### src/rtl/efuse_pkg.sv
// rtl/efuse_pkg.sv - shared types and constants for the efuse load sequencer
package efuse_pkg;

  typedef enum logic [2:0] {
    ST_IDLE    = 3'd0,
    ST_WAIT    = 3'd1,
    ST_CHECK   = 3'd2,
    ST_RELEASE = 3'd3,
    ST_DONE    = 3'd4,
    ST_ERR     = 3'd5
  } efuse_ctrl_state_e;

  localparam int EFUSE_DW          = 8;
  localparam int EFUSE_DATA_NUM    = 8;
  localparam int EFUSE_TIMEOUT_CYC = 255;
  localparam int EFUSE_MAX_RETRY   = 2;

  localparam logic [EFUSE_DW-1:0] EFUSE_END_MARKER = '1;

endpackage

### src/rtl/efuse_load_ctrl_if.sv
// rtl/efuse_load_ctrl_if.sv - load handshake between the sequencer and the efuse macro
interface efuse_load_ctrl_if #(
  parameter int DATA_NUM = 8,
  parameter int DW       = 8
);

  logic                   efuse_load_req;
  logic                   efuse_load_done;
  logic                   efuse_reg_update;
  logic [DATA_NUM*DW-1:0] efuse_reg_data;

  modport master (
    output efuse_load_req,
    input  efuse_load_done,
    input  efuse_reg_update,
    input  efuse_reg_data
  );

  modport slave (
    input  efuse_load_req,
    output efuse_load_done,
    output efuse_reg_update,
    output efuse_reg_data
  );

endinterface

### src/rtl/efuse_ctrl_timer.sv
// rtl/efuse_ctrl_timer.sv - saturating wait-cycle counter with terminal-count flag
module efuse_ctrl_timer #(
  parameter int TIMEOUT_CYC = 255
) (
  input  logic i_clk,
  input  logic i_rst_n,
  input  logic clr,
  input  logic en,
  output logic tc
);

  localparam int            TW      = $clog2(TIMEOUT_CYC);
  localparam logic [TW-1:0] CNT_MAX = '1;
  localparam logic [TW-1:0] CNT_TC  = TW'(TIMEOUT_CYC - 1);

  logic [TW-1:0] cnt;

  // Saturates so a stalled enable can never wrap back below the terminal count.
  always_ff @(posedge i_clk or negedge i_rst_n) begin
    if (!i_rst_n) begin
      cnt <= '0;
    end else if (clr) begin
      cnt <= '0;
    end else if (en && (cnt != CNT_MAX)) begin
      cnt <= cnt + 1'b1;
    end
  end

  assign tc = (cnt == CNT_TC);

endmodule

### src/rtl/efuse_load_ctrl.sv
// rtl/efuse_load_ctrl.sv - efuse load sequencer with marker check and retry
// EFUSE_LOAD_CTRL_TIMEOUT_EN adds the WAIT timeout path; without it WAIT waits for done forever.
module efuse_load_ctrl
  import efuse_pkg::*;
#(
  parameter int DATA_NUM    = EFUSE_DATA_NUM,
  parameter int DW          = EFUSE_DW,
  parameter int TIMEOUT_CYC = EFUSE_TIMEOUT_CYC,
  parameter int MAX_RETRY   = EFUSE_MAX_RETRY
) (
  input  logic                   i_clk,
  input  logic                   i_rst_n,
  input  logic                   i_start,
  efuse_load_ctrl_if.master      efuse,
  output logic [DATA_NUM*DW-1:0] o_trim_data,
  output logic                   o_trim_vld,
  output logic                   o_busy,
  output logic                   o_done,
  output logic                   o_err,
  output logic [2:0]             o_retry_cnt
);

  localparam logic [DW-1:0] END_MARKER =
    (DW == EFUSE_DW) ? DW'(EFUSE_END_MARKER) : {DW{1'b1}};

  efuse_ctrl_state_e state;
  logic              load_req;
  logic              timeout;
  logic              retry_ok;
  logic              marker_ok;

  assign efuse.efuse_load_req = load_req;
  assign retry_ok  = (o_retry_cnt < 3'(MAX_RETRY));
  assign marker_ok = (o_trim_data[DATA_NUM*DW-1 -: DW] == END_MARKER);

`ifdef EFUSE_LOAD_CTRL_TIMEOUT_EN
  logic timer_tc;

  // Held clear outside WAIT, so every entry into WAIT starts from zero.
  efuse_ctrl_timer #(
    .TIMEOUT_CYC (TIMEOUT_CYC)
  ) u_timer (
    .i_clk   (i_clk),
    .i_rst_n (i_rst_n),
    .clr     (state != ST_WAIT),
    .en      ((state == ST_WAIT) && !efuse.efuse_load_done),
    .tc      (timer_tc)
  );

  assign timeout = (state == ST_WAIT) && !efuse.efuse_load_done && timer_tc;
`else
  assign timeout = 1'b0;
`endif

  always_ff @(posedge i_clk or negedge i_rst_n) begin
    if (!i_rst_n) begin
      state       <= ST_IDLE;
      load_req    <= 1'b0;
      o_trim_data <= '0;
      o_trim_vld  <= 1'b0;
      o_busy      <= 1'b0;
      o_done      <= 1'b0;
      o_err       <= 1'b0;
      o_retry_cnt <= 3'd0;
    end else begin
      case (state)
        ST_IDLE, ST_DONE, ST_ERR: begin
          if (i_start) begin
            state       <= ST_WAIT;
            load_req    <= 1'b1;
            o_busy      <= 1'b1;
            o_done      <= 1'b0;
            o_err       <= 1'b0;
            o_trim_vld  <= 1'b0;
            o_retry_cnt <= 3'd0;
          end
        end
        ST_WAIT: begin
          // A capture takes priority over a timeout landing on the same edge.
          if (efuse.efuse_load_done && efuse.efuse_reg_update) begin
            o_trim_data <= efuse.efuse_reg_data;
            load_req    <= 1'b0;
            state       <= ST_CHECK;
          end else if (timeout) begin
            load_req <= 1'b0;
            if (retry_ok) begin
              state <= ST_RELEASE;
            end else begin
              state  <= ST_ERR;
              o_err  <= 1'b1;
              o_busy <= 1'b0;
            end
          end
        end
        ST_CHECK: begin
          if (marker_ok) begin
            state      <= ST_DONE;
            o_done     <= 1'b1;
            o_trim_vld <= 1'b1;
            o_busy     <= 1'b0;
          end else if (retry_ok) begin
            state <= ST_RELEASE;
          end else begin
            state  <= ST_ERR;
            o_err  <= 1'b1;
            o_busy <= 1'b0;
          end
        end
        ST_RELEASE: begin
          // The macro must see req low long enough to drop done before re-requesting.
          if (!efuse.efuse_load_done) begin
            state       <= ST_WAIT;
            load_req    <= 1'b1;
            o_retry_cnt <= o_retry_cnt + 3'd1;
          end
        end
        default: begin
          state    <= ST_IDLE;
          load_req <= 1'b0;
          o_busy   <= 1'b0;
        end
      endcase
    end
  end

endmodule

### src/flat_wrapper.sv
// flat-port wrapper written by rule: the top's interface ports become plain ports
module efuse_load_ctrl_flat import efuse_pkg::*;
#(
  parameter int DATA_NUM    = EFUSE_DATA_NUM,
  parameter int DW          = EFUSE_DW,
  parameter int TIMEOUT_CYC = EFUSE_TIMEOUT_CYC,
  parameter int MAX_RETRY   = EFUSE_MAX_RETRY
)
  (i_clk, i_rst_n, i_start, o_trim_data, o_trim_vld, o_busy, o_done, o_err, o_retry_cnt, efuse_efuse_load_req, efuse_efuse_load_done, efuse_efuse_reg_update, efuse_efuse_reg_data);
  efuse_load_ctrl_if #(.DATA_NUM(DATA_NUM), .DW(DW)) efuse_i ();
  input  logic i_clk;
  input  logic i_rst_n;
  input  logic i_start;
  output logic [DATA_NUM*DW-1:0] o_trim_data;
  output logic o_trim_vld;
  output logic o_busy;
  output logic o_done;
  output logic o_err;
  output logic [2:0] o_retry_cnt;
  output wire logic [$bits(efuse_i.efuse_load_req)-1:0] efuse_efuse_load_req;
  input wire logic [$bits(efuse_i.efuse_load_done)-1:0] efuse_efuse_load_done;
  input wire logic [$bits(efuse_i.efuse_reg_update)-1:0] efuse_efuse_reg_update;
  input wire logic [$bits(efuse_i.efuse_reg_data)-1:0] efuse_efuse_reg_data;
  assign efuse_efuse_load_req = efuse_i.efuse_load_req;
  assign efuse_i.efuse_load_done = efuse_efuse_load_done;
  assign efuse_i.efuse_reg_update = efuse_efuse_reg_update;
  assign efuse_i.efuse_reg_data = efuse_efuse_reg_data;
  efuse_load_ctrl #(.DATA_NUM(DATA_NUM), .DW(DW), .TIMEOUT_CYC(TIMEOUT_CYC), .MAX_RETRY(MAX_RETRY)) u_core (.i_clk(i_clk), .i_rst_n(i_rst_n), .i_start(i_start), .efuse(efuse_i), .o_trim_data(o_trim_data), .o_trim_vld(o_trim_vld), .o_busy(o_busy), .o_done(o_done), .o_err(o_err), .o_retry_cnt(o_retry_cnt));
endmodule
### config.mk
export PLATFORM = asap7
export DESIGN_NAME = efuse_load_ctrl_flat
export DESIGN_NICKNAME = d
export VERILOG_FILES = /design/src/rtl/efuse_pkg.sv /design/src/rtl/efuse_load_ctrl_if.sv /design/src/rtl/efuse_ctrl_timer.sv /design/src/rtl/efuse_load_ctrl.sv /design/src/flat_wrapper.sv
export SDC_FILE = /design/constraint.sdc
export NUM_CORES = 1
export LEC_CHECK = 0
export BUFFER_PORTS_ARGS = -buffer_cell BUFx2_ASAP7_75t_R
export CORE_MARGIN = 1
export CORE_UTILIZATION = 46
export CORNER = WC
export DETAILED_ROUTE_END_ITERATION = 12
export GPL_TIMING_DRIVEN = 0
export PLACE_DENSITY = 0.8
export SYNTH_ARGS = -nofsm -noshare
export SYNTH_HDL_FRONTEND = slang
export SYNTH_SLANG_ARGS = --single-unit
export TNS_END_PERCENT = 10
### constraint.sdc
# times in ps, capacitances in fF
create_clock -name i_clk -period 370 [get_ports i_clk]
set_input_delay 74 -clock i_clk [delete_from_list [all_inputs] [get_ports i_clk]]
set_output_delay 74 -clock i_clk [all_outputs]
set_load 1 [all_outputs]
==> flow_metrics.py, run 1 <==
metrics = {
    "cells_and_area": {
        "seqCellArea_um2": 28.1,
        "final_util_pct": 66.9,
        "drive_gt1_share_pct": 47.4,
        "diodes": 0,
        "finalNetCount": 651,
        "multi_input_area_um2": 15.3,
        "syn_to_final_growth_pct": 41.0,
        "instances_no_fill": 661,
        "nFillCells": 567,
    },
    "floorplan": {
        "die_h_um": 12.3,
        "start_util_pct": 47.5,
        "dieArea_um2": 150,
        "io-pin-count": 141,
        "die_width_um": 12.3,
        "core_area_um2": 102,
        "core.rowCount": 37,
    },
    "clock_network": {
        "htreeDepth": 3,
        "numCtsBuffers": 9,
        "cts_tree": "done",
        "clkLatencyLatePin_ps": 95,
        "clock_sinks": 74,
        "cts_root_buffer": "BUFx2",
        "path_clk_slew_ps": 53,
        "clock_tree.buffer_depth": 2,
    },
    "detailed_routing": {
        "wl_per_cell_um": 1.57,
        "firstDrtPassIters": 3,
        "dr_wl_m4_um": 147,
        "vias": 3710,
        "drt-total-wl_mm": 1.04,
        "drt-m2-wl_um": 372,
        "drc": 0,
        "final_antenna_net_count": 0,
        "wl_m3_um": 451,
        "drtIter0Drc": 80,
        "vias_per_cell": 5.61,
    },
    "setup_path": {
        "cp_max_fo": 5,
        "worstPathRequired_ps": 462,
        "arrival_ps": 472,
        "startpoint_type": "register",
        "crit_type": "reg -> reg",
        "crit_path_end_kind": "register",
    },
    "global_routing": {
        "grt_max_degree": 29,
        "first_global_vias": 3667,
        "grt_pass1_wl_mm": 1.69,
        "overflow": 0,
        "grtUsageTotal_pct": 8.70,
    },
    "placement": {
        "dpl.cell_count": 626,
        "gp_congestion": 0.540,
        "io_buffers": 140,
        "post-place-ws_ps": -37.8,
        "place_hpwl_um": 808,
    },
    "synthesis": {
        "synthCells": 337,
        "syn_avg_cell_area_um2": 0.144,
        "synth_seq_cells": 74,
        "ys_types": 25,
        "synthesis.area_um2": 48.4,
        "yosys-top-cells-area": "DFFASRHQNx1 (58%), AO21x1 (12%), AND2x2 (12%), INVx1 (6.8%), BUFx3 (2.7%)",
        "yosys.area.top_type": "DFFASRHQNx1",
        "ys_warn_count": 1,
        "synth-seq-area-share_pct": 58.0,
        "synth_top_area_share_pct": 58.0,
    },
    "timing": {
        "period_minus_slack_ps": 379,
        "worstMarginPinSlew_ps": 134,
        "finalSetupViolCount": 1,
        "timing.final.ws_setup_ps": -9.04,
        "fmaxAchievable_mhz": 2640,
        "rsz0062_at_grt": "true",
        "skew_ps": 8.82,
        "finalMaxSlewViolations": 0,
        "tns_ps": -9.04,
        "period_share_pct": 102,
        "slew_headroom_pct": 58.3,
        "hold_viol": 0,
    },
    "power_and_ir_drop": {
        "p_leak_uw": 0.726,
        "p_per_area_nw_per_um2": 11900,
        "vdd_ir_drop_max_uv": 5000,
    },
    "run_status": {
        "status": "finished with violations",
        "failed_checks": "negative setup slack",
    },
    "run": {
        "drv_cap": 0,
    },
    "min_path": {
        "holdCritPathClass": "in -> reg",
    },
}
[metrics by stage]
stage,cell area (um^2),hold WS (ps),total power [uW]
after global routing,68.2,11.2,849
after detailed placement,64.6,85.1,691
after global placement,64.0,83.5,686
final,68.2,22.1,812
after CTS,67.2,4.70,806
after floorplan,51.7,45.8,552
[cell families after synthesis]
kind of cell	share of synthesized area, %
flip-flops	58.0
buffers and inverters	10.3
AO/OA/AOI/OAI	15.4
other	0.0904
AND/OR/NAND/NOR	16.2
[final timing paths]
| kind | from | cells past startpoint | slack [ps] | endpoint |
|---|---|---|---|---|
| min in group asynchronous | i_rst_n | 3 | 30 | u_core.o_trim_data[60] |
| setup / recovery | u_core.state[0] | 6 | -9 | u_core.efuse.efuse_load_req |
| hold reg to reg | u_core.o_err | 1 | 85 | u_core.o_err |
| max in group asynchronous | i_rst_n | 4 | 222 | u_core.o_trim_data[10] |
| hold / removal | i_start | 3 | 22 | u_core.state[2] |
| setup reg to reg | u_core.state[0] | 6 | -9 | u_core.efuse.efuse_load_req |
[worst max-delay path, cell delays in order, from the launching register on]
cell and delay, ps:
DFFASRHQNx1 114, BUFx2 44, OA211x2 49, BUFx2 44, OR2x2 46, OA211x2 50
BUFx3 29
[synthesized netlist by cell type]
library cell / n
OR3x1: 2
AND5x2: 1
DFFASRHQNx1: 74
AND2x2: 65
AND3x1: 4
INVx1: 75
BUFx3: 15
AND4x1: 2
OR4x1: 1
OR2x2: 4
OAI21x1: 1
OR5x1: 1
OA211x2: 2
NAND2x1: 4
BUFx2: 4
AO21x1: 67
INVx2: 2
OAI22x1: 4
AO32x1: 2
AO22x1: 1
AO21x2: 1
AND5x1: 1
OA21x2: 2
NOR2x1: 1
TIEHIx1: 1
[flip-flops by register name (all words and copies together) (netlist names)]
name	count
u_core.state	3
u_core.o_done	1
u_core.efuse.efuse_load_req	1
u_core.o_retry_cnt	3
u_core.o_err	1
u_core.o_busy	1
u_core.o_trim_data	64
[power by group]
group	internal [uW]	switching (uW)
clock network	49.1	59.3
registers	307	30.9
logic	196	169
[cell type report]
class                   count  area share [%]
flip-flops and latches     74            41.1
clock buffers              15            2.09
repair buffers            163            18.4
plain buffers              17            2.88
inverters                  77            5.06
multi-input cells         166            22.4
clock inverters             1           0.107
well taps                  74            3.16
tie cells                  74            4.74
[layout by cell type (no fill, tap or decap), types with 2 or more instances in the layout]
master,instances
BUFx2,167
DFFASRHQNx1,74
TIEHIx1,74
INVx1,71
AO21x1,67
AND2x2,65
BUFx3,9
BUFx6f,8
INVx2,6
BUFx4f,6
OR2x2,4
NAND2x1,4
AND3x1,4
OAI22x1,4
OA211x2,2
OR3x1,2
OA21x2,2
AO32x1,2
BUFx8,2
[what timing repair did]
| action | 4_1_cts | 5_1_grt |
|---|---|---|
| pin swaps | 7 | 4 |
| hold buffers | 1 | 1 |
| gates resized for setup | 2 | 21 |
| endpoints found under the setup margin | 66 | 66 |
| setup buffers | 11 | 8 |
| hold endpoints to repair | 24 | 6 |
[metal layers]
metal | track usage (%) | vias up | part of all wire (%)
M7 | 0 | - | 0
M6 | 0 | 0 | 0
M5 | 3.54 | 0 | 6.2
M4 | 4.54 | 79 | 14
M3 | 15.7 | 266 | 44
M2 | 19.5 | 1920 | 36
M1 | - | 1445 | -
(Power assumes the default switching activity.)
==> inputs of run 2 (changes only) <==
==> constraint.sdc (replaced) <==
# times in ps, capacitances in fF
create_clock -name i_clk -period 370 [get_ports i_clk]
set_input_delay 74 -clock i_clk [delete_from_list [all_inputs] [get_ports i_clk]]
set_output_delay 74 -clock i_clk [all_outputs]
set_load 5 [all_outputs]
==> flow_metrics.py, run 2 (synthesis gave the netlist of run 1 again) <==
metrics = {
    "global_routing": {
        "grtUsagem4_pct": 3.69,
        "grt_use_m2_pct": 20.4,
        "use_m3_pct": 14.9,
        "grt_max_degree": 32,
        "grt_pass1_wl_mm": 1.68,
        "first_global_vias": 3558,
        "grt_busiest_layer": "M2",
        "grtUsageTotal_pct": 8.68,
        "overflow": 0,
    },
    "setup_path": {
        "path_depth": 6,
        "path_delay_family": "compound AO/OA/AOI/OAI gates",
        "worstRegToRegCells": 6,
        "crit_path_top_delay_cell": "DFFASRHQNx1",
        "r2r_slack_ps": -0.8,
        "worstPathRequired_ps": 469,
        "crit_path_end_kind": "register",
        "worstPathCellList": "BUFx2 > BUFx3 > OA211x2 > OR2x2 > OA211x2 > BUFx3",
        "critical_path_buf_inv_count": 3,
        "worst_path_largest_cell_delay_ps": 111,
        "arrival_ps": 470,
        "startpoint_type": "register",
        "cp_max_fo": 5,
        "reg2reg_to": "u_core.efuse.efuse_load_req",
        "crit_type": "reg -> reg",
        "r2r_start": "u_core.state[0]",
    },
    "cells_and_area": {
        "syn_to_final_growth_pct": 41.2,
        "diodes": 0,
        "final_common_cell": "BUFx2",
        "regMostFlops": "u_core.o_trim_data",
        "final_cell_mix": "BUFx2 (168), DFFASRHQNx1 (74), TIEHIx1 (74)",
        "finalNetCount": 652,
        "instances_no_fill": 662,
        "drive_gt1_share_pct": 47.4,
        "top_regs": "u_core.o_trim_data x64, u_core.o_retry_cnt x3, u_core.state x3",
        "largest_reg_flops": 64,
    },
    "detailed_routing": {
        "wl_per_cell_um": 1.63,
        "drt-total-wl_mm": 1.08,
        "final_antenna_net_count": 0,
        "drtIter0Drc": 130,
        "vias": 3799,
        "vias_per_cell": 5.74,
        "firstDrtPassIters": 3,
        "drc": 0,
    },
    "power_and_ir_drop": {
        "p_leak_uw": 0.724,
        "p_per_area_nw_per_um2": 14200,
        "vdd_ir_drop_max_uv": 5820,
        "total_power_uw": 971,
    },
    "floorplan": {
        "die_h_um": 12.3,
        "core_area_um2": 102,
        "io-pin-count": 141,
        "start_util_pct": 47.5,
        "core.rowCount": 37,
        "die_width_um": 12.3,
        "dieArea_um2": 150,
    },
    "clock_network": {
        "htreeDepth": 3,
        "clkLatencyLatePin_ps": 95,
        "cts_root_buffer": "BUFx2",
        "clock_tree.buffer_depth": 2,
        "clock_sinks": 74,
        "path_clk_slew_ps": 56,
        "cts_tree": "done",
        "numCtsBuffers": 9,
    },
    "run_status": {
        "failed_checks": "negative setup slack",
        "status": "finished with violations",
    },
    "run": {
        "drv_cap": 0,
    },
    "timing": {
        "slew_headroom_pct": 72.8,
        "hold_viol": 0,
        "period_share_pct": 100,
        "timing.final.ws_setup_ps": -0.775,
        "whs_ps": 18.2,
        "finalMaxSlewViolations": 0,
        "finalSetupViolCount": 1,
        "rsz0062_at_grt": "true",
        "skew_ps": 9.10,
        "period_minus_slack_ps": 371,
        "worstMarginPinSlew_ps": 87.0,
        "fmaxAchievable_mhz": 2700,
    },
    "placement": {
        "place_hpwl_um": 819,
        "gp_congestion": 0.538,
        "io_buffers": 140,
        "dpl.cell_count": 626,
        "post-place-ws_ps": -36.8,
    },
    "min_path": {
        "holdCritPathClass": "in -> async",
    },
}
-- run 2: changes by cell type in the layout (fill, tap and decap cells not counted), sizes merged --
cell | before | now
INV | 78 | 79
-- run 2: worst max-delay path by stage --
| stage | slack, ps | startpoint | endpoint |
|---|---|---|---|
| after floorplan | -3 | u_core.state[0] | u_core.state[0] |
| after global placement | -35 | u_core.state[0] | u_core.state[0] |
| after detailed placement | -37 | u_core.state[0] | u_core.state[0] |
| after CTS | -15 | u_core.o_done | o_trim_vld |
| after global routing | -10 | u_core.o_retry_cnt[1] | o_retry_cnt[1] |
| final | -0.8 | u_core.state[0] | u_core.efuse.efuse_load_req |
-- run 2: layout make-up --
cell class / instances / area, um^2
clock inverter: 2 / 0.175
buffer: 17 / 1.84
timing repair buffer: 164 / 12.6
sequential: 74 / 28.1
fill: 552 / 33.6
clock buffer: 14 / 1.52
multi-input combinational: 166 / 15.3
tap: 74 / 2.16
inverter: 77 / 3.46
tie: 74 / 3.24
-- run 2: timing repair --
| action | 4_1_cts | 5_1_grt |
|---|---|---|
| hold buffers | 2 | 0 |
| pin swaps | 3 | 5 |
| endpoints found under the setup margin | 67 | 68 |
| resized for setup | 4 | 17 |
| setup buffers | 8 | 11 |
| cloned | 0 | 1 |
| hold endpoints to repair | 12 | 0 |
-- run 2: metal layers --
metal  share of wire, %  wire (um)
M7                    0          0
M2                   38        409
M6                    0          0
M5                  7.1         77
M3                   41        441
M4                   14        153
-- run 2: through the flow --
| stage | cell area [um^2] | TNS, ps | utilization (%) |
|---|---|---|---|
| 3_5_place_dp | 64.7 | -1804 | 63.5 |
| 5_1_grt | 68.3 | -53.7 | 67.0 |
| 4_1_cts | 67.2 | -34.3 | 65.9 |
| 6_report | 68.3 | -0.775 | 67.0 |
| 2_1_floorplan | 51.7 | -161 | - |
| 3_3_place_gp | 64.0 | -1611 | 62.8 |
-- run 2: where the power goes --
group / internal (uW) / switching [uW] / total (uW)
clock: 57.2 / 62.3 / 119
combinational: 200 / 312 / 513
sequential: 307 / 31.7 / 339
-- run 2: worst reg2reg max path: stages, from the launching register on --
cell and delay [ps]:
DFFASRHQNx1 111, BUFx2 41, BUFx3 31, OA211x2 65, OR2x2 48, OA211x2 50
BUFx3 29
==> inputs of run 3 (changes only) <==
--- a/config.mk
+++ b/config.mk
@@ -6,9 +6,11 @@
 export NUM_CORES = 1
 export LEC_CHECK = 0
 export BUFFER_PORTS_ARGS = -buffer_cell BUFx2_ASAP7_75t_R
+export CORE_ASPECT_RATIO = 0.6
 export CORE_MARGIN = 1
 export CORE_UTILIZATION = 46
 export CORNER = WC
+export CTS_CLUSTER_SIZE = 12
 export DETAILED_ROUTE_END_ITERATION = 12
 export GPL_TIMING_DRIVEN = 0
 export PLACE_DENSITY = 0.8
==> flow_metrics.py, run 3 (synthesis gave the netlist of run 1 again) <==
metrics = {
    "clock_network": {
        "path_clk_slew_ps": 36,
        "cts_tree": "done",
        "clock_tree.buffer_depth": 2,
        "clock_sinks": 74,
        "cts_root_buffer": "BUFx4",
        "clkLatencyLatePin_ps": 91,
        "numCtsBuffers": 9,
        "htreeDepth": 3,
    },
    "setup_path": {
        "crit_type": "reg -> reg",
        "path_delay_family": "compound AO/OA/AOI/OAI gates",
        "crit_path_top_delay_cell": "DFFASRHQNx1",
        "worstPathCellList": "OA211x2 > BUFx3 > OR2x2 > OA211x2 > BUFx3",
        "path_depth": 5,
        "cp_max_fo": 5,
        "arrival_ps": 450,
        "critical_path_buf_inv_count": 2,
        "crit_path_end_kind": "register",
        "worstRegToRegCells": 5,
        "startpoint_type": "register",
        "worst_path_largest_cell_delay_ps": 122,
        "worstPathRequired_ps": 455,
    },
    "cells_and_area": {
        "final_common_cell": "BUFx2",
        "final_cell_mix": "BUFx2 (152), DFFASRHQNx1 (74), TIEHIx1 (74)",
        "syn_to_final_growth_pct": 38.7,
        "diodes": 0,
        "finalNetCount": 646,
        "largest_reg_flops": 64,
        "fin_area_um2": 67.1,
        "drive_gt1_share_pct": 46.7,
        "top_regs": "u_core.o_trim_data x64, u_core.o_retry_cnt x3, u_core.state x3",
        "regMostFlops": "u_core.o_trim_data",
    },
    "detailed_routing": {
        "drtIter0Drc": 56,
        "vias": 3820,
        "vias_per_cell": 5.97,
        "wl_per_cell_um": 1.71,
        "final_antenna_net_count": 0,
        "drc": 0,
        "firstDrtPassIters": 3,
        "drt-total-wl_mm": 1.09,
    },
    "power_and_ir_drop": {
        "vdd_ir_drop_max_uv": 2860,
        "p_leak_uw": 0.705,
        "p_per_area_nw_per_um2": 14400,
    },
    "global_routing": {
        "grt_pass1_wl_mm": 1.72,
        "grt_max_degree": 30,
        "overflow": 0,
        "first_global_vias": 3655,
        "use_m3_pct": 14.7,
        "grtUsagem4_pct": 5.94,
        "grtUsageTotal_pct": 9.00,
        "grt_busiest_layer": "M2",
        "grt_use_m2_pct": 21.0,
    },
    "timing": {
        "skew_ps": 6.15,
        "finalMaxSlewViolations": 0,
        "worstMarginPinSlew_ps": 113,
        "period_minus_slack_ps": 365,
        "timing.final.ws_setup_ps": 5.32,
        "rsz0062_at_grt": "true",
        "finalSetupViolCount": 0,
        "period_share_pct": 98.6,
        "slew_headroom_pct": 64.7,
        "fmaxAchievable_mhz": 2740,
        "hold_viol": 0,
    },
    "placement": {
        "place_area_um2": 64.2,
        "gp_congestion": 0.581,
        "io_buffers": 140,
        "post-place-ws_ps": -38.1,
        "place_hpwl_um": 852,
    },
    "floorplan": {
        "die_width_um": 15.2,
        "core_area_um2": 103,
        "start_util_pct": 46.9,
        "core.rowCount": 29,
        "die_h_um": 9.95,
        "dieArea_um2": 152,
        "io-pin-count": 141,
    },
    "min_path": {
        "holdCritPathClass": "in -> async",
    },
    "run_status": {
        "status": "completed",
    },
    "run": {
        "drv_cap": 0,
    },
}
## run 3: worst paths after layout
| kind | slack [ps] | from | end |
|---|---|---|---|
| max | 5 | u_core.state[1] | u_core.efuse.efuse_load_req |
| min | 9 | i_rst_n | u_core.o_trim_data[9] |
| max reg2reg | 5 | u_core.state[1] | u_core.efuse.efuse_load_req |
| min reg2reg | 87 | u_core.o_err | u_core.o_err |
| max in group asynchronous | 252 | i_rst_n | u_core.o_trim_data[54] |
| min in group i_clk | 31 | i_start | u_core.state[2] |
## run 3: cell type report
class,instances,area [um^2]
Clock inverter,4,0.306
Fill cell,561,36.1
Tie cell,74,3.24
Inverter,77,3.44
Sequential cell,74,28.1
Buffer,18,1.71
Timing Repair Buffer,157,12.1
Multi-Input combinational cell,166,15.3
Tap cell,58,1.69
Clock buffer,12,1.27
## run 3: worst reg2reg max path, delay by kind of cell, from the launching register on
kind | cells | stage delay, ps
compound gates | 2 | 128
flops | 1 | 122
buf+inv | 2 | 67
simple gates | 1 | 43
## run 3: power breakdown
part	switching (uW)	total [uW]	internal, uW	leakage [uW]
Combinational	313	511	197	0.509
Clock	62.5	113	50.8	0.0256
Sequential	33.1	341	308	0.170
Total	409	966	556	0.705
## run 3: timing repair
item / 4_1_cts / 5_1_grt
setup buffers: 7 / 7
setup endpoints to repair: 66 / 56
pin swaps: 0 / 3
gates resized for setup: 4 / 9
hold buffers: 1 / 0
endpoints found under the hold margin: 20 / 0
## run 3: metal layers
layer	part of all wire, %	routed length, um	vias to the layer above
M4	19	204	69
M5	5.7	62	0
M7	0	0	-
M6	0	0	0
M3	40	433	322
M1	-	-	1435
M2	36	394	1994
## run 3: per-stage QoR
step | hold slack (ps) | power [uW] | instances | TNS [ps] | utilization [%]
2_1_floorplan | 45.8 | 696 | 410 | -161 | -
3_3_place_gp | 83.6 | 833 | 608 | -1647 | 61.6
3_5_place_dp | 86.2 | 840 | 610 | -1875 | 62.3
4_1_cts | 8.61 | 961 | 634 | -17.0 | 64.5
5_1_grt | 3.16 | 999 | 640 | -2.41 | 65.0
6_report | 9.12 | 966 | 640 | 0 | 65.0
